`src/rtl/keypad_pkg.sv`:
```
// Shared types and constants for the 4x3 keypad scanner.
// Frame results carry the hit position so the top can latch one-hot row/column levels.
package keypad_pkg;

    typedef enum logic [1:0] {
        IDLE     = 2'd0,
        PRESS_DB = 2'd1,
        HELD     = 2'd2,
        REL_DB   = 2'd3
    } kp_state_e;

    localparam logic [3:0] KEY_STAR = 4'hA;
    localparam logic [3:0] KEY_HASH = 4'hB;

    typedef struct packed {
        logic       none;
        logic       key;
        logic       multi;
        logic [3:0] code;
        logic [1:0] row;
        logic [1:0] col;
    } frame_res_t;

    function automatic logic [3:0] rc_to_code(input logic [1:0] row, input logic [1:0] col);
        logic [3:0] c;
        if (row == 2'd3) begin
            case (col)
                2'd0:    c = KEY_STAR;
                2'd1:    c = 4'd0;
                default: c = KEY_HASH;
            endcase
        end else begin
            c = 4'({2'b00, row} * 4'd3 + {2'b00, col} + 4'd1);
        end
        return c;
    endfunction

endpackage

```
`src/rtl/keypad_frame_sampler.sv`:
```
// Row synchroniser, column scan sequencer and per-frame hit accumulation.
// frame_done and res are valid together in the cycle the column index wraps 2 -> 0.
module keypad_frame_sampler
    import keypad_pkg::*;
#(
    parameter int SCAN_DIV = 1000
) (
    input  logic       clk,
    input  logic       reset,
    input  logic [3:0] row_n,
    output logic [2:0] col_drive_n,
    output logic       frame_done,
    output frame_res_t res
);

    localparam int DW = (SCAN_DIV > 1) ? $clog2(SCAN_DIV) : 1;
    localparam logic [DW-1:0] DWELL_LAST = DW'(SCAN_DIV - 1);

    logic [3:0]    sync1_q, sync2_q;
    logic [DW-1:0] dwell_q, dwell_d;
    logic [1:0]    col_q, col_d;
    logic [1:0]    hits_q, hits_d;
    logic [1:0]    hrow_q, hrow_d;
    logic [1:0]    hcol_q, hcol_d;

    logic       sample;
    logic [3:0] lows;
    logic [2:0] n_low, sum;
    logic [1:0] low_idx, tot, res_row, res_col;

    always_comb begin
        sample  = (dwell_q == DWELL_LAST);
        lows    = ~sync2_q;
        n_low   = 3'(lows[0]) + 3'(lows[1]) + 3'(lows[2]) + 3'(lows[3]);
        low_idx = 2'd0;
        for (int r = 3; r >= 0; r--) begin
            if (lows[r]) low_idx = 2'(r);
        end
        // hit count saturates at 2: anything beyond one hit is a ghost frame
        sum = 3'(hits_q) + n_low;
        tot = (sum >= 3'd2) ? 2'd2 : sum[1:0];

        frame_done = sample && (col_q == 2'd2);
        dwell_d    = sample ? '0 : dwell_q + DW'(1);
        col_d      = col_q;
        if (sample) col_d = (col_q == 2'd2) ? 2'd0 : col_q + 2'd1;

        hits_d = hits_q;
        hrow_d = hrow_q;
        hcol_d = hcol_q;
        if (sample) begin
            hits_d = frame_done ? 2'd0 : tot;
            if (hits_q == 2'd0 && n_low == 3'd1) begin
                hrow_d = low_idx;
                hcol_d = col_q;
            end
        end

        res_row   = (hits_q == 2'd0) ? low_idx : hrow_q;
        res_col   = (hits_q == 2'd0) ? col_q : hcol_q;
        res.none  = (tot == 2'd0);
        res.key   = (tot == 2'd1);
        res.multi = (tot == 2'd2);
        res.row   = res_row;
        res.col   = res_col;
        res.code  = rc_to_code(res_row, res_col);

        col_drive_n = ~(3'b001 << col_q);
    end

    always_ff @(posedge clk or negedge reset) begin
        if (!reset) begin
            sync1_q <= 4'hF;
            sync2_q <= 4'hF;
            dwell_q <= '0;
            col_q   <= 2'd0;
            hits_q  <= 2'd0;
            hrow_q  <= 2'd0;
            hcol_q  <= 2'd0;
        end else begin
            sync1_q <= row_n;
            sync2_q <= sync1_q;
            dwell_q <= dwell_d;
            col_q   <= col_d;
            hits_q  <= hits_d;
            hrow_q  <= hrow_d;
            hcol_q  <= hcol_d;
        end
    end

endmodule

```
`src/rtl/keypad_scanner.sv`:
```
// 4x3 keypad scanner top: frame-level debounce FSM producing one event per press.
// Ghost (multi-hit) frames count as "no key" and never start a press.
module keypad_scanner
    import keypad_pkg::*;
#(
    parameter int SCAN_DIV        = 1000,
    parameter int DEBOUNCE_FRAMES = 4
) (
    input  logic       clk,
    input  logic       reset,
    input  logic [3:0] row_n,
    output logic [2:0] col_drive_n,
    output logic       key_valid,
    output logic [3:0] key_code,
    output logic       key_held,
    output logic [3:0] key_row,
    output logic [2:0] key_col
);

    localparam int CW = $clog2(DEBOUNCE_FRAMES + 1);
    localparam logic [CW-1:0] DB_MAX = CW'(DEBOUNCE_FRAMES);

    logic       frame_done;
    frame_res_t res;

    keypad_frame_sampler #(.SCAN_DIV(SCAN_DIV)) u_sampler (
        .clk        (clk),
        .reset      (reset),
        .row_n      (row_n),
        .col_drive_n(col_drive_n),
        .frame_done (frame_done),
        .res        (res)
    );

    kp_state_e     state_q, state_d;
    logic [CW-1:0] db_cnt_q, db_cnt_d;
    logic [CW-1:0] rel_cnt_q, rel_cnt_d;
    logic          prev_key_q, prev_key_d;
    logic [3:0]    prev_code_q, prev_code_d;
    logic [3:0]    cand_q, cand_d;
    logic          key_valid_q, key_valid_d;
    logic [3:0]    key_code_q, key_code_d;
    logic [3:0]    key_row_q, key_row_d;
    logic [2:0]    key_col_q, key_col_d;

    logic cur_key, same, is_cand, accept, clear, load_cand;

    always_comb begin
        cur_key = res.key && !res.multi && !res.none;
        same    = (cur_key == prev_key_q) && (!cur_key || res.code == prev_code_q);
        is_cand = cur_key && (res.code == cand_q);
    end

    always_ff @(posedge clk or negedge reset) begin
        if (!reset) state_q <= IDLE;
        else        state_q <= state_d;
    end

    always_comb begin
        state_d = state_q;
        if (frame_done) begin
            case (state_q)
                IDLE:     if (cur_key) state_d = PRESS_DB;
                PRESS_DB: begin
                    if (!is_cand)               state_d = IDLE;
                    else if (db_cnt_d == DB_MAX) state_d = HELD;
                end
                HELD:     if (!is_cand) state_d = REL_DB;
                REL_DB: begin
                    if (is_cand)                             state_d = HELD;
                    else if (rel_cnt_q + CW'(1) == DB_MAX)   state_d = IDLE;
                end
                default:  state_d = IDLE;
            endcase
        end
    end

    always_comb begin
        key_held  = (state_q == HELD) || (state_q == REL_DB);
        accept    = frame_done && (state_q == PRESS_DB) && (state_d == HELD);
        clear     = frame_done && (state_q == REL_DB) && (state_d == IDLE);
        load_cand = frame_done && (state_q == IDLE) && cur_key;
    end

    // debounce counter tracks runs of identical frame results, independent of state
    always_comb begin
        db_cnt_d    = db_cnt_q;
        prev_key_d  = prev_key_q;
        prev_code_d = prev_code_q;
        rel_cnt_d   = rel_cnt_q;
        if (frame_done) begin
            db_cnt_d    = same ? ((db_cnt_q == DB_MAX) ? DB_MAX : db_cnt_q + CW'(1)) : CW'(1);
            prev_key_d  = cur_key;
            prev_code_d = res.code;
            if (state_q == HELD && !is_cand)        rel_cnt_d = CW'(1);
            else if (state_q == REL_DB && !is_cand) rel_cnt_d = rel_cnt_q + CW'(1);
            else                                    rel_cnt_d = '0;
        end

        cand_d      = load_cand ? res.code : cand_q;
        key_valid_d = accept;
        key_code_d  = accept ? cand_q : key_code_q;
        key_row_d   = accept ? (4'b0001 << res.row) : (clear ? 4'b0000 : key_row_q);
        key_col_d   = accept ? (3'b001 << res.col) : (clear ? 3'b000 : key_col_q);
    end

    always_ff @(posedge clk or negedge reset) begin
        if (!reset) begin
            db_cnt_q    <= '0;
            rel_cnt_q   <= '0;
            prev_key_q  <= 1'b0;
            prev_code_q <= 4'd0;
            cand_q      <= 4'd0;
            key_valid_q <= 1'b0;
            key_code_q  <= 4'd0;
            key_row_q   <= 4'd0;
            key_col_q   <= 3'd0;
        end else begin
            db_cnt_q    <= db_cnt_d;
            rel_cnt_q   <= rel_cnt_d;
            prev_key_q  <= prev_key_d;
            prev_code_q <= prev_code_d;
            cand_q      <= cand_d;
            key_valid_q <= key_valid_d;
            key_code_q  <= key_code_d;
            key_row_q   <= key_row_d;
            key_col_q   <= key_col_d;
        end
    end

    assign key_valid = key_valid_q;
    assign key_code  = key_code_q;
    assign key_row   = key_row_q;
    assign key_col   = key_col_q;

endmodule

```
`config.mk`:
```
export PLATFORM = ihp-sg13g2
export DESIGN_NAME = keypad_scanner
export DESIGN_NICKNAME = d
export VERILOG_FILES = /design/src/rtl/keypad_pkg.sv /design/src/rtl/keypad_frame_sampler.sv /design/src/rtl/keypad_scanner.sv
export SDC_FILE = /design/constraint.sdc
export NUM_CORES = 1
export LEC_CHECK = 0
export ABC_AREA = 0
export BUFFER_PORTS_ARGS = -buffer_cell sg13g2_buf_2
export CAP_MARGIN = 40
export CELL_PAD_IN_SITES_DETAIL_PLACEMENT = 1
export CELL_PAD_IN_SITES_GLOBAL_PLACEMENT = 2
export CORE_MARGIN = 25
export CORE_UTILIZATION = 41
export CTS_BUF_LIST = sg13g2_buf_4 sg13g2_buf_8 sg13g2_buf_16
export CTS_CLUSTER_DIAMETER = 60
export CTS_CLUSTER_SIZE = 5
export DETAILED_ROUTE_END_ITERATION = 12
export PLACE_DENSITY_LB_ADDON = 0.1
export SLEW_MARGIN = 25
export SYNTH_ARGS = -nofsm -noshare
export SYNTH_HDL_FRONTEND = slang
export SYNTH_SLANG_ARGS = --single-unit
export TNS_END_PERCENT = 30
```
`constraint.sdc`:
```
create_clock -name clk -period 2.5 [get_ports clk]
set_clock_uncertainty 0.1 [all_clocks]
set_input_delay 0.25 -clock clk [delete_from_list [all_inputs] [get_ports clk]]
set_output_delay 0.25 -clock clk [all_outputs]
set_load 0.02 [all_outputs]
```
==> metrics.json, run 1 <==
{
  "status": "completed",
  "wl_um": 12800,
  "dp_hpwl_um": 9810,
  "layout.cells.most_common_list": "dfrbpq_1 (55), nor2_1 (39), buf_1 (34)",
  "placedInstanceArea_um2": 6250,
  "die_height_um": 171,
  "sum_neg_setup_slack_ps": 0,
  "clock_tree_from_tritoncts": "built",
  "metal3_wirelength_um": 5980,
  "synth_seq_cells": 55,
  "synth_largest_type_area_fraction_pct": 44.8,
  "min_path_cells": 0,
  "synthDistinctLibCells": 32,
  "report.final.setup_viol": 0,
  "first_global_vias": 3155,
  "critPathArrivalTime_ps": 2350,
  "layout-drive-gt1-share_pct": 8.43,
  "route.layer.metal2.wl_um": 6550,
  "crit_fanout": 8,
  "netlist_instances": 389,
  "drv_fanout": 0,
  "yosys_warnings": 1,
  "final_cell_area_um2": 6460,
  "top_cells_by_area_synth": "dfrbpq_1 (45%), mux2_1 (7.5%), nor2_1 (4.7%)",
  "root_buffer": "buf_4",
  "cts.sinks": 55,
  "maxSlewViolCount": 0,
  "gp_congestion": 0.479,
  "area.growth.synth_to_final_pct": 7.35,
  "std_cell_rows": 31,
  "max_freq_ghz": 0.429,
  "worst_setup_hold_path_clk_slew_ps": 50,
  "actual_transition_at_the_worst_max_transition_pin_ps": 347,
  "detail_route.iter0.violations": 91,
  "hold_class": "reg2reg",
  "multiInputGateArea_um2": 2930,
  "clock_tree.htree_level_count": 3,
  "floorplan.die_area_um2": 29300,
  "worstSkewPairLatency_ps": 250,
  "critPathMaxStageDelay_ps": 310,
  "final_period_minus_worst_setup_slack_ps": 2330,
  "grt_util_all_layers_pct": 6.20,
  "post_drt_wl_per_cell_um": 29.1,
  "synth_nets": 395,
  "maxSlewHeadroom_pct": 86.2,
  "final_common_cell": "dfrbpq_1",
  "regArea_um2": 2690,
  "report.final.hold_viol_count": 0,
  "ctsLongestPathBuffers": 2,
  "start_util_pct": 42.6,
  "detail_route.vias_per_cell": 6.61,
  "tap_cells": 0,
  "finish.net_count": 446,
  "worst_ir_drop_vdd_mv": 3.31,
  "slowest_stage": "nor2_1",
  "die_width_um": 171,
  "tritoncts.num_buffers": 9,
  "detail_route.first_pass.iterations": 4,
  "synth_area_leader_cell": "dfrbpq_1",
  "drt.antenna.violating_nets": 0,
  "setup_repair_after_global_routing_missed_its_margin": "no",
  "post-route-drc-count": 0,
  "timing.max_cap.violations": 0,
  "p_per_area_nw_per_um2": 247,
  "detailroute.via_count": 2902,
  "grt_max_degree": 9,
  "mappedNetlistArea_um2": 6020,
  "cp_cell_sequence": "nor2_1 > nor3_2 > a221oi_1 > a21o_1 > nand4_1 > or4_1 > a21oi_2 > buf_2 > mux2_1",
  "timing_worst_setup_path_type": "reg2reg",
  "worst_setup_path_start_kind": "flop",
  "cp_data_required_time_ps": 2520,
  "diodes": 0,
  "antenna_found_initial": 0,
  "p_leak_nw": 459,
  "grt_overflow": 0,
  "grt_first_pass_wirelength_um": 20800,
  "rr_worst_depth": 9,
  "numPortBuffers": 21,
  "routed-wl-metal4_um": 226,
  "synth-seq-area-share_pct": 44.8,
  "nFillCells": 1008,
  "worstSetupEndpointType": "flop",
  "io_pins": 22,
  "syn_area_per_cell_um2": 15.5,
  "core-area_um2": 14100,
  "layout_worst_path_cycle_share_pct": 93.3
}
-- worst max-delay path: cells and delay by family (launching register included) --
| family | cells | cell delay, ps |
|---|---|---|
| multiplexers | 1 | 190 |
| AO/OA/AOI/OAI | 3 | 620 |
| buffers and inverters | 1 | 190 |
| flip-flops | 1 | 250 |
| AND/OR/NAND/NOR | 4 | 880 |
-- Yosys cell counts --
cell and instances:
nand3_1 20, inv_1 30, nor4_1 5, and4_1 4, nand4_1 10, and2_1 8, a221oi_1 7, or4_1 1
nand2_1 25, a22oi_1 7, dfrbpq_1 55, or3_1 3, nor2_1 39, buf_4 1, and3_1 4, buf_1 14
nor2b_1 12, or2_1 5, nor3_2 1, o21ai_1 25, nor3_1 11, buf_2 5, a21o_1 10, a21oi_1 30
nand3b_1 6, a21oi_2 1, nand2b_1 9, buf_8 3, xnor2_1 6, mux2_1 25, xor2_1 6, nor2b_2 1
-- routing by layer --
metal / vias up / part of all wire [%] / GRT usage [%]
Metal5: - / 0.15 / 0
Metal4: 2 / 1.8 / 0
Metal3: 44 / 47 / 10.5
Metal2: 1367 / 51 / 14.8
Metal1: 1489 / - / -
-- per-stage QoR --
stage / total power [mW] / hold slack [ps] / util (%) / worst slack, ps / std cells
after floorplan: 1.24 / 83.6 / - / 603 / 389
after CTS: 1.61 / 0.776 / 45.4 / 182 / 435
final: 1.60 / 91.7 / 45.8 / 166 / 439
after detailed placement: 1.27 / 84.8 / 44.3 / 201 / 424
after global placement: 1.27 / 84.3 / 44.3 / 263 / 424
after global routing: 1.65 / 104 / 45.8 / 28.6 / 439
-- cell families (layout without fill, tap and decap cells) --
logic type	Yosys count	count (layout)	share of synthesized area, %
simple gates	164	164	24.7
mux	25	25	7.53
buf+inv	53	103	6.57
flops	55	55	44.8
compound gates	80	80	13.6
xor+xnor	12	12	2.89
-- final cells by class --
class / instances / area share [%]
timing repair buffer: 63 / 8.34
inverter: 30 / 2.53
multi-input combinational: 281 / 45.3
clock inverter: 1 / 0.0842
clock buffer: 9 / 2.02
sequential: 55 / 41.7
-- sequential cells by signal (all words and copies together), names as in the netlist --
name and cells:
cand_q 4, db_cnt_q 3, key_code 4, key_col 3
key_row 4, key_valid 1, prev_code_q 4, prev_key_q 1
rel_cnt_q 3, state_q 2, u_sampler.col_q 2, u_sampler.dwell_q 10
u_sampler.hcol_q 2, u_sampler.hits_q 2, u_sampler.hrow_q 2, u_sampler.sync1_q 4
u_sampler.sync2_q 4
-- path summary, 6_finish.rpt --
kind	start	end	slack, ps
hold reg to reg	u_sampler.sync1_q[1]$_DFF_PN1_	u_sampler.sync2_q[1]$_DFF_PN1_	90
setup / recovery	u_sampler.sync2_q[2]$_DFF_PN1_	key_code[0]$_DFFE_PN0P_	170
setup reg to reg	u_sampler.sync2_q[2]$_DFF_PN1_	key_code[0]$_DFFE_PN0P_	170
min in group asynchronous	reset	u_sampler.hrow_q[1]$_DFFE_PN0P_	190
hold / removal	u_sampler.sync1_q[1]$_DFF_PN1_	u_sampler.sync2_q[1]$_DFF_PN1_	90
max in group asynchronous	reset	key_code[2]$_DFFE_PN0P_	1570
-- where the power goes --
part | internal [mW] | total, mW | switching (mW)
registers | 1.18 | 1.18 | 0.00295
clock network | 0.135 | 0.340 | 0.205
logic | 0.0274 | 0.0758 | 0.0483
-- timing repair --
action                                  4_1_cts  5_1_grt
hold buffers                                  1        3
setup buffers                                 0        1
endpoints found under the setup margin        0        7
gates resized for setup                       0        1
hold endpoints to repair                      1        3
No activity file was read; power rests on OpenSTA's default activity.
==> run 2, diff against run 1 <==
==> constraint.sdc (replaced) <==
create_clock -name clk -period 2.5 [get_ports clk]
set_clock_uncertainty 0.1 [all_clocks]
set_input_delay 0 -clock clk [delete_from_list [all_inputs] [get_ports clk]]
set_output_delay 0 -clock clk [all_outputs]
set_load 0.02 [all_outputs]
==> run 2 against run 1 <==
Net effect:
- maximum frequency up 0.70%
- non-clock buffer count is 2 lower
- sequential share of layout area unchanged
- design area unchanged
- routed wire length down 0.56%
- critical endpoint is now key_code[3]$_DFFE_PN0P_
- highest routed layer is now Metal4
- first-iteration DRC count is 20% higher
- global-route usage shrank 0.13 points
- setup slack improved by 16 ps
- core utilization did not move
- critical path type unchanged
- critical path depth rose by 2
==> metrics.json, run 2 (synthesis results as in run 1) <==
{
  "status": {"value": "completed", "change": "unchanged"},
  "layout_worst_path_cycle_share": {"value": 92.7, "unit": "%", "change": "was 93.3%"},
  "placed_cells_incl_taps": {"value": 421, "change": "was 424"},
  "numPortBuffers": {"value": 21, "change": "unchanged"},
  "post-route-drc-count": {"value": 0, "change": "unchanged"},
  "ctsLongestPathBuffers": {"value": 2, "change": "unchanged"},
  "placement.setup.worst_slack": {"value": 181, "unit": "ps", "change": "was 201 ps"},
  "layout.cells.most_common_list": {"value": "dfrbpq_1 (55), nor2_1 (37), buf_1 (32)", "change": "was dfrbpq_1 (55), nor2_1 (39), buf_1 (34)"},
  "actual_transition_at_the_worst_max_transition_pin": {"value": 510, "unit": "ps", "change": "was 347 ps"},
  "gp_congestion": {"value": 0.477, "change": "was 0.479"},
  "pwr-share-comb": {"value": 4.7, "unit": "%", "change": "about the same"},
  "root_buffer": {"value": "buf_4", "change": "unchanged"},
  "antenna_found_initial": {"value": 0, "change": "unchanged"},
  "p_total": {"value": 1.60, "unit": "mW", "change": "about the same"},
  "finalCoreUtilization": {"value": 45.8, "unit": "%", "change": "unchanged"},
  "setup_repair_after_global_routing_missed_its_margin": {"value": "no", "change": "unchanged"},
  "maxSlewHeadroom": {"value": 79.7, "unit": "%", "change": "was 86.2%"},
  "maxSlewViolCount": {"value": 0, "change": "unchanged"},
  "setup_slack": {"value": 183, "unit": "ps", "change": "was 166 ps"},
  "clock_tree.htree_level_count": {"value": 3, "change": "unchanged"},
  "layout-drive-gt1-share": {"value": 8.70, "unit": "%", "change": "was 8.43%"},
  "clock_tree_from_tritoncts": {"value": "built", "change": "unchanged"},
  "worstSetupEndpointType": {"value": "flop", "change": "unchanged"},
  "timing.max_cap.violations": {"value": 0, "change": "unchanged"},
  "wl": {"value": 12700, "unit": "µm", "change": "was 12800 µm"},
  "grt_first_pass_wirelength": {"value": 20100, "unit": "µm", "change": "was 20800 µm"},
  "power_switching": {"value": 0.256, "unit": "mW", "change": "about the same"},
  "grt_util_all_layers": {"value": 6.07, "unit": "%", "change": "was 6.20%"},
  "post_drt_wl_per_cell": {"value": 29.1, "unit": "µm", "change": "about the same"},
  "regMostFlops": {"value": "u_sampler.dwell_q", "change": "unchanged"},
  "report.final.hold_viol_count": {"value": 0, "change": "unchanged"},
  "area.growth.synth_to_final": {"value": 7.35, "unit": "%", "change": "unchanged"},
  "worst_ir_drop_vdd": {"value": 2.81, "unit": "mV", "change": "was 3.31 mV"},
  "detail_route.first_pass.iterations": {"value": 4, "change": "unchanged"},
  "worst_setup_hold_path_clk_slew": {"value": 50, "unit": "ps", "change": "about the same"},
  "start_util": {"value": 42.6, "unit": "%", "change": "unchanged"},
  "cts.sinks": {"value": 55, "change": "unchanged"},
  "largest_register_ff_count": {"value": 10, "change": "unchanged"},
  "dp_hpwl": {"value": 9970, "unit": "µm", "change": "was 9810 µm"},
  "worstSkewPairLatency": {"value": 250, "unit": "ps", "change": "about the same"},
  "floorplan.die_area": {"value": 29300, "unit": "µm²", "change": "unchanged"},
  "setup.reg_to_reg.worst_slack": {"value": 180, "unit": "ps", "change": "was 170 ps"},
  "finalNonFillerCells": {"value": 437, "change": "was 439"},
  "finish.net_count": {"value": 444, "change": "was 446"},
  "final_cell_area": {"value": 6460, "unit": "µm²", "change": "unchanged"},
  "worst_setup_path_start_kind": {"value": "flop", "change": "unchanged"},
  "first_global_vias": {"value": 3101, "change": "was 3155"},
  "critPathArrivalTime": {"value": 2340, "unit": "ps", "change": "was 2350 ps"},
  "report.final.setup_viol": {"value": 0, "change": "unchanged"},
  "p_clk_share": {"value": 21.3, "unit": "%", "change": "about the same"},
  "grt_max_degree": {"value": 9, "change": "unchanged"},
  "nFillCells": {"value": 990, "change": "was 1008"},
  "drv_fanout": {"value": 0, "change": "unchanged"},
  "std_cell_rows": {"value": 31, "change": "unchanged"},
  "timing_worst_setup_path_type": {"value": "reg2reg", "change": "unchanged"},
  "p_per_area": {"value": 247, "unit": "nW/µm²", "change": "about the same"},
  "switching_share": {"value": 16.0, "unit": "%", "change": "was 16.1%"},
  "sum_neg_setup_slack": {"value": 0, "unit": "ps", "change": "unchanged"},
  "max_freq": {"value": 0.432, "unit": "GHz", "change": "was 0.429 GHz"},
  "final_common_cell": {"value": "dfrbpq_1", "change": "unchanged"},
  "detailroute.via_count": {"value": 2910, "change": "was 2902"},
  "crit_fanout": {"value": 8, "change": "unchanged"},
  "p_leak": {"value": 464, "unit": "nW", "change": "was 459 nW"},
  "die_width": {"value": 171, "unit": "µm", "change": "unchanged"},
  "power.sequential.fraction": {"value": 74.0, "unit": "%", "change": "about the same"},
  "tritoncts.num_buffers": {"value": 9, "change": "unchanged"},
  "tap_cells": {"value": 0, "change": "unchanged"},
  "drt.antenna.violating_nets": {"value": 0, "change": "unchanged"},
  "core-area": {"value": 14100, "unit": "µm²", "change": "unchanged"},
  "die_height": {"value": 171, "unit": "µm", "change": "unchanged"},
  "grt_overflow": {"value": 0, "change": "unchanged"},
  "diodes": {"value": 0, "change": "unchanged"},
  "io_pins": {"value": 22, "change": "unchanged"},
  "whs": {"value": 93.0, "unit": "ps", "change": "was 91.7 ps"},
  "detail_route.iter0.violations": {"value": 109, "change": "was 91"},
  "final_period_minus_worst_setup_slack": {"value": 2320, "unit": "ps", "change": "was 2330 ps"},
  "detail_route.vias_per_cell": {"value": 6.66, "change": "was 6.61"},
  "cp_data_required_time": {"value": 2520, "unit": "ps", "change": "about the same"},
  "cell_internal_pwr": {"value": 1.34, "unit": "mW", "change": "about the same"},
  "placedInstanceArea": {"value": 6230, "unit": "µm²", "change": "was 6250 µm²"},
  "hold_class": {"value": "reg2reg", "change": "unchanged"}
}
## run 2: worst paths after layout
path	to	cells past startpoint	from
worst max register to register	key_code[3]$_DFFE_PN0P_	11	u_sampler.hits_q[0]$_DFFE_PN0P_
worst min-delay path	u_sampler.sync2_q[1]$_DFF_PN1_	0	u_sampler.sync1_q[1]$_DFF_PN1_
worst min register to register	u_sampler.sync2_q[1]$_DFF_PN1_	0	u_sampler.sync1_q[1]$_DFF_PN1_
max in group asynchronous	prev_code_q[3]$_DFFE_PN0P_	4	reset
min in group asynchronous	u_sampler.hrow_q[1]$_DFFE_PN0P_	2	reset
worst max-delay path	key_code[3]$_DFFE_PN0P_	11	u_sampler.hits_q[0]$_DFFE_PN0P_
## run 2: layout make-up
class	instances	area [µm²]	area share (%)
multi-input cells	281	2940	45.5
inverters	30	163	2.53
clock inverters	1	5.44	0.0842
clock buffers	9	131	2.02
repair buffers	61	532	8.23
flip-flops and latches	55	2690	41.7
## run 2: timing repair
action	CTS	global route
hold endpoints to repair	8	0
endpoints found under the setup margin	0	7
gates resized for setup	0	2
hold buffers	5	0
setup buffers	0	1
## run 2: power groups by stage
stage               sequential (mW)  combinational (mW)  clock, mW
finish                         1.18              0.0750      0.340
detailed placement             1.20              0.0693          0
global route                   1.18              0.0829      0.383
global placement               1.20              0.0693          0
floorplan                      1.20              0.0441          0
CTS                            1.18              0.0746      0.350
## run 2: metal layers
| metal | global-route usage (%) | vias to the layer above | wire, µm |
|---|---|---|---|
| Metal1 | - | 1490 | - |
| Metal2 | 14.7 | 1378 | 6560 |
| Metal3 | 10.1 | 42 | 5960 |
| Metal4 | 0 | 0 | 184 |
| Metal5 | 0 | - | 0 |
## run 2: critical path: stages (launching register included)
cell and delay (ps):
dfrbpq_1 260, or2_1 160, buf_2 150, buf_1 190, and2_1 160, nor2_1 140, a22oi_1 150, and4_1 210
nand3_1 130, a21oi_2 180, buf_2 190, mux2_1 180
==> run 3, diff against run 2 <==
--- a/config.mk
+++ b/config.mk
@@ -6,16 +6,17 @@
 export NUM_CORES = 1
 export LEC_CHECK = 0
 export ABC_AREA = 0
-export BUFFER_PORTS_ARGS = -buffer_cell sg13g2_buf_2
 export CAP_MARGIN = 40
 export CELL_PAD_IN_SITES_DETAIL_PLACEMENT = 1
 export CELL_PAD_IN_SITES_GLOBAL_PLACEMENT = 2
 export CORE_MARGIN = 25
-export CORE_UTILIZATION = 41
+export CORE_UTILIZATION = 45
 export CTS_BUF_LIST = sg13g2_buf_4 sg13g2_buf_8 sg13g2_buf_16
 export CTS_CLUSTER_DIAMETER = 60
 export CTS_CLUSTER_SIZE = 5
 export DETAILED_ROUTE_END_ITERATION = 12
+export DONT_BUFFER_PORTS = 1
+export HOLD_SLACK_MARGIN = 0.08
 export PLACE_DENSITY_LB_ADDON = 0.1
 export SLEW_MARGIN = 25
 export SYNTH_ARGS = -nofsm -noshare
==> constraint.sdc (replaced) <==
create_clock -name clk -period 2.8 [get_ports clk]
set_clock_uncertainty 0.1 [all_clocks]
set_input_delay 0 -clock clk [delete_from_list [all_inputs] [get_ports clk]]
set_output_delay 0 -clock clk [all_outputs]
set_load 0.02 [all_outputs]
==> run 3 against run 2 <==
Net effect:
- final cell count down 3.9%
- global-route usage about the same
- critical path type unchanged
- design area down 2.1%
- critical endpoint is now key_row[3]$_DFFE_PN0P_
- sequential cell count stayed put
==> metrics.json, run 3 (synthesis results as in run 1) <==
{
  "crit_fanout": {"value": 8, "change": "unchanged"},
  "regMostFlops": {"value": "u_sampler.dwell_q", "change": "unchanged"},
  "finish.net_count": {"value": 427, "change": "was 444"},
  "cp_data_required_time": {"value": 2830, "unit": "ps", "change": "was 2520 ps"},
  "setup_repair_after_global_routing_missed_its_margin": {"value": "no", "change": "unchanged"},
  "first_global_vias": {"value": 3055, "change": "was 3101"},
  "diodes": {"value": 0, "change": "unchanged"},
  "status": {"value": "completed", "change": "unchanged"},
  "detailroute.via_count": {"value": 2838, "change": "was 2910"},
  "rr_startpoint": {"value": "u_sampler.sync2_q[3]$_DFF_PN1_", "change": "was u_sampler.hits_q[0]$_DFFE_PN0P_"},
  "final_period_minus_worst_setup_slack": {"value": 2390, "unit": "ps", "change": "was 2320 ps"},
  "std_cell_rows": {"value": 30, "change": "was 31"},
  "maxSlewViolCount": {"value": 0, "change": "unchanged"},
  "worstSetupEndpointType": {"value": "flop", "change": "unchanged"},
  "post_drt_wl_per_cell": {"value": 29.2, "unit": "µm", "change": "was 29.1 µm"},
  "actual_transition_at_the_worst_max_transition_pin": {"value": 516, "unit": "ps", "change": "was 510 ps"},
  "gp_congestion": {"value": 0.474, "change": "was 0.477"},
  "layout-drive-gt1-share": {"value": 3.33, "unit": "%", "change": "was 8.70%"},
  "grt_util_all_layers": {"value": 6.10, "unit": "%", "change": "was 6.07%"},
  "timing.hold.worst.start": {"value": "u_sampler.sync1_q[3]$_DFF_PN1_", "change": "was u_sampler.sync1_q[1]$_DFF_PN1_"},
  "route.layer.metal2.wl": {"value": 6240, "unit": "µm", "change": "was 6560 µm"},
  "critPathArrivalTime": {"value": 2420, "unit": "ps", "change": "was 2340 ps"},
  "setup.worst_path.start": {"value": "u_sampler.sync2_q[3]$_DFF_PN1_", "change": "was u_sampler.hits_q[0]$_DFFE_PN0P_"},
  "wl": {"value": 12300, "unit": "µm", "change": "was 12700 µm"},
  "start_util": {"value": 46.1, "unit": "%", "change": "was 42.6%"},
  "critPathMaxStageDelay": {"value": 380, "unit": "ps", "change": "was 260 ps"},
  "multiInputGateArea": {"value": 2930, "unit": "µm²", "change": "was 2940 µm²"},
  "critPathCapture": {"value": "key_row[3]$_DFFE_PN0P_", "change": "was key_code[3]$_DFFE_PN0P_"},
  "worstSkewPairLatency": {"value": 250, "unit": "ps", "change": "about the same"},
  "dp_hpwl": {"value": 8960, "unit": "µm", "change": "was 9970 µm"},
  "nFillCells": {"value": 900, "change": "was 990"},
  "hold_class": {"value": "reg2reg", "change": "unchanged"},
  "regArea": {"value": 2690, "unit": "µm²", "change": "unchanged"},
  "cp_num_cells": {"value": 9, "change": "was 11"},
  "clock_tree_from_tritoncts": {"value": "built", "change": "unchanged"},
  "worst_setup_path_start_kind": {"value": "flop", "change": "unchanged"},
  "largest_register_ff_count": {"value": 10, "change": "unchanged"},
  "area.growth.synth_to_final": {"value": 5.12, "unit": "%", "change": "was 7.35%"},
  "antenna_found_initial": {"value": 0, "change": "unchanged"},
  "grt_max_degree": {"value": 56, "change": "was 9"},
  "grt_overflow": {"value": 0, "change": "unchanged"},
  "detail_route.first_pass.iterations": {"value": 4, "change": "unchanged"},
  "cp_cell_sequence": {"value": "nor2b_2 > o21ai_1 > nand4_1 > a221oi_1 > xnor2_1 > nand3_1 > a21oi_2 > buf_2 > mux2_1", "change": "was or2_1 > buf_2 > buf_1 > and2_1 > nor2_1 > a22oi_1 > and4_1 > nand3_1 > a21oi_2 > buf_2 > mux2_1"},
  "detail_route.vias_per_cell": {"value": 6.76, "change": "was 6.66"},
  "setup.reg_to_reg.worst_slack": {"value": 410, "unit": "ps", "change": "was 180 ps"},
  "layout_worst_path_cycle_share": {"value": 85.3, "unit": "%", "change": "was 92.7%"},
  "io_pins": {"value": 22, "change": "unchanged"},
  "ctsLongestPathBuffers": {"value": 2, "change": "unchanged"},
  "tritoncts.num_buffers": {"value": 9, "change": "unchanged"},
  "grt_first_pass_wirelength": {"value": 19700, "unit": "µm", "change": "was 20100 µm"},
  "placement.setup.worst_slack": {"value": 456, "unit": "ps", "change": "was 181 ps"},
  "timing.max_cap.violations": {"value": 0, "change": "unchanged"},
  "final_common_cell": {"value": "dfrbpq_1", "change": "unchanged"},
  "drt.antenna.violating_nets": {"value": 0, "change": "unchanged"},
  "maxSlewHeadroom": {"value": 79.4, "unit": "%", "change": "was 79.7%"},
  "layout.cells.most_common_list": {"value": "dfrbpq_1 (55), nor2_1 (39), buf_1 (33)", "change": "was dfrbpq_1 (55), nor2_1 (37), buf_1 (32)"},
  "worst_ir_drop_vdd": {"value": 2.60, "unit": "mV", "change": "was 2.81 mV"},
  "die_height": {"value": 166, "unit": "µm", "change": "was 171 µm"},
  "timing_worst_setup_path_type": {"value": "reg2reg", "change": "unchanged"},
  "p_leak": {"value": 408, "unit": "nW", "change": "was 464 nW"},
  "timing.critical_path.max_delay_family": {"value": "compound AO/OA/AOI/OAI gates", "change": "was simple AND/OR/NAND/NOR gates"},
  "clock_tree.htree_level_count": {"value": 3, "change": "unchanged"},
  "crit_reg_reg_endpoint": {"value": "key_row[3]$_DFFE_PN0P_", "change": "was key_code[3]$_DFFE_PN0P_"},
  "detail_route.iter0.violations": {"value": 113, "change": "was 109"},
  "sum_neg_setup_slack": {"value": 0, "unit": "ps", "change": "unchanged"},
  "routed-wl-metal4": {"value": 94, "unit": "µm", "change": "was 184 µm"},
  "report.final.hold_viol_count": {"value": 0, "change": "unchanged"},
  "p_per_area": {"value": 224, "unit": "nW/µm²", "change": "was 247 nW/µm²"},
  "postCtsResizedCells": {"value": 0, "change": "unchanged"},
  "rr_worst_depth": {"value": 9, "change": "was 11"},
  "metal3_wirelength": {"value": 5930, "unit": "µm", "change": "was 5960 µm"},
  "max_freq": {"value": 0.419, "unit": "GHz", "change": "was 0.432 GHz"},
  "crit_buf_inv": {"value": 1, "change": "was 3"},
  "tap_cells": {"value": 0, "change": "unchanged"},
  "core-area": {"value": 13100, "unit": "µm²", "change": "was 14100 µm²"},
  "slowest_stage": {"value": "a221oi_1", "change": "was dfrbpq_1"},
  "worst_setup_hold_path_clk_slew": {"value": 50, "unit": "ps", "change": "about the same"},
  "setup_slack": {"value": 412, "unit": "ps", "change": "was 183 ps"},
  "numPortBuffers": {"value": 0, "change": "was 21"},
  "root_buffer": {"value": "buf_4", "change": "unchanged"},
  "report.final.setup_viol": {"value": 0, "change": "unchanged"},
  "post-route-drc-count": {"value": 0, "change": "unchanged"},
  "cts.sinks": {"value": 55, "change": "unchanged"},
  "floorplan.die_area": {"value": 27400, "unit": "µm²", "change": "was 29300 µm²"},
  "drv_fanout": {"value": 0, "change": "unchanged"},
  "die_width": {"value": 166, "unit": "µm", "change": "was 171 µm"}
}
## run 3: worst min-delay path by stage
stage                                endpoint  slack (ps)  depth (start not counted)
2_1_floorplan  u_sampler.sync1_q[0]$_DFF_PN1_         -50                          1
3_3_place_gp   u_sampler.sync1_q[2]$_DFF_PN1_         -50                          1
3_5_place_dp   u_sampler.sync1_q[1]$_DFF_PN1_         -50                          1
4_1_cts        u_sampler.sync2_q[3]$_DFF_PN1_         100                          0
5_1_grt        u_sampler.sync2_q[0]$_DFF_PN1_         110                          0
6_report       u_sampler.sync2_q[3]$_DFF_PN1_         100                          0
## run 3: metal layers
| layer | track usage, % | share of wire [%] |
|---|---|---|
| Metal4 | 0.0802 | 0.77 |
| Metal5 | 0 | 0 |
| Metal3 | 10.3 | 48 |
| Metal2 | 14.5 | 51 |
## run 3: per-stage QoR
stage          std cells  cell area (µm²)  power [mW]  utilization, %  hold slack, ps
2_1_floorplan        389             6020        1.11               -           -49.2
3_3_place_gp         390             5970        1.12            45.7           -47.4
3_5_place_dp         390             5970        1.12            45.7           -47.1
4_1_cts              409             6250        1.43            47.8            98.7
5_1_grt              420             6330        1.47            48.4             105
6_report             420             6330        1.42            48.4            98.9
## run 3: what timing repair did
item,CTS,global route
setup buffers,0,0
endpoints found under the hold margin,59,0
hold buffers,9,0
## run 3: worst register-to-register path, stage delays in order (launching register included)
cell and delay (ps):
dfrbpq_1 230, nor2b_2 130, o21ai_1 240, nand4_1 170, a221oi_1 380, xnor2_1 190, nand3_1 270, a21oi_2 210
buf_2 190, mux2_1 180
## run 3: area by class of cell
cell class | instances | area share (%)
repair buffers | 44 | 6.39
clock buffers | 9 | 2.06
inverters | 30 | 2.58
flip-flops and latches | 55 | 42.6
clock inverters | 1 | 0.0860
multi-input cells | 281 | 46.3
## run 3: power by group
part / switching, mW / internal [mW] / total [mW]
logic: 0.0419 / 0.0260 / 0.0680
registers: 0.00339 / 1.05 / 1.06
clock network: 0.176 / 0.120 / 0.297
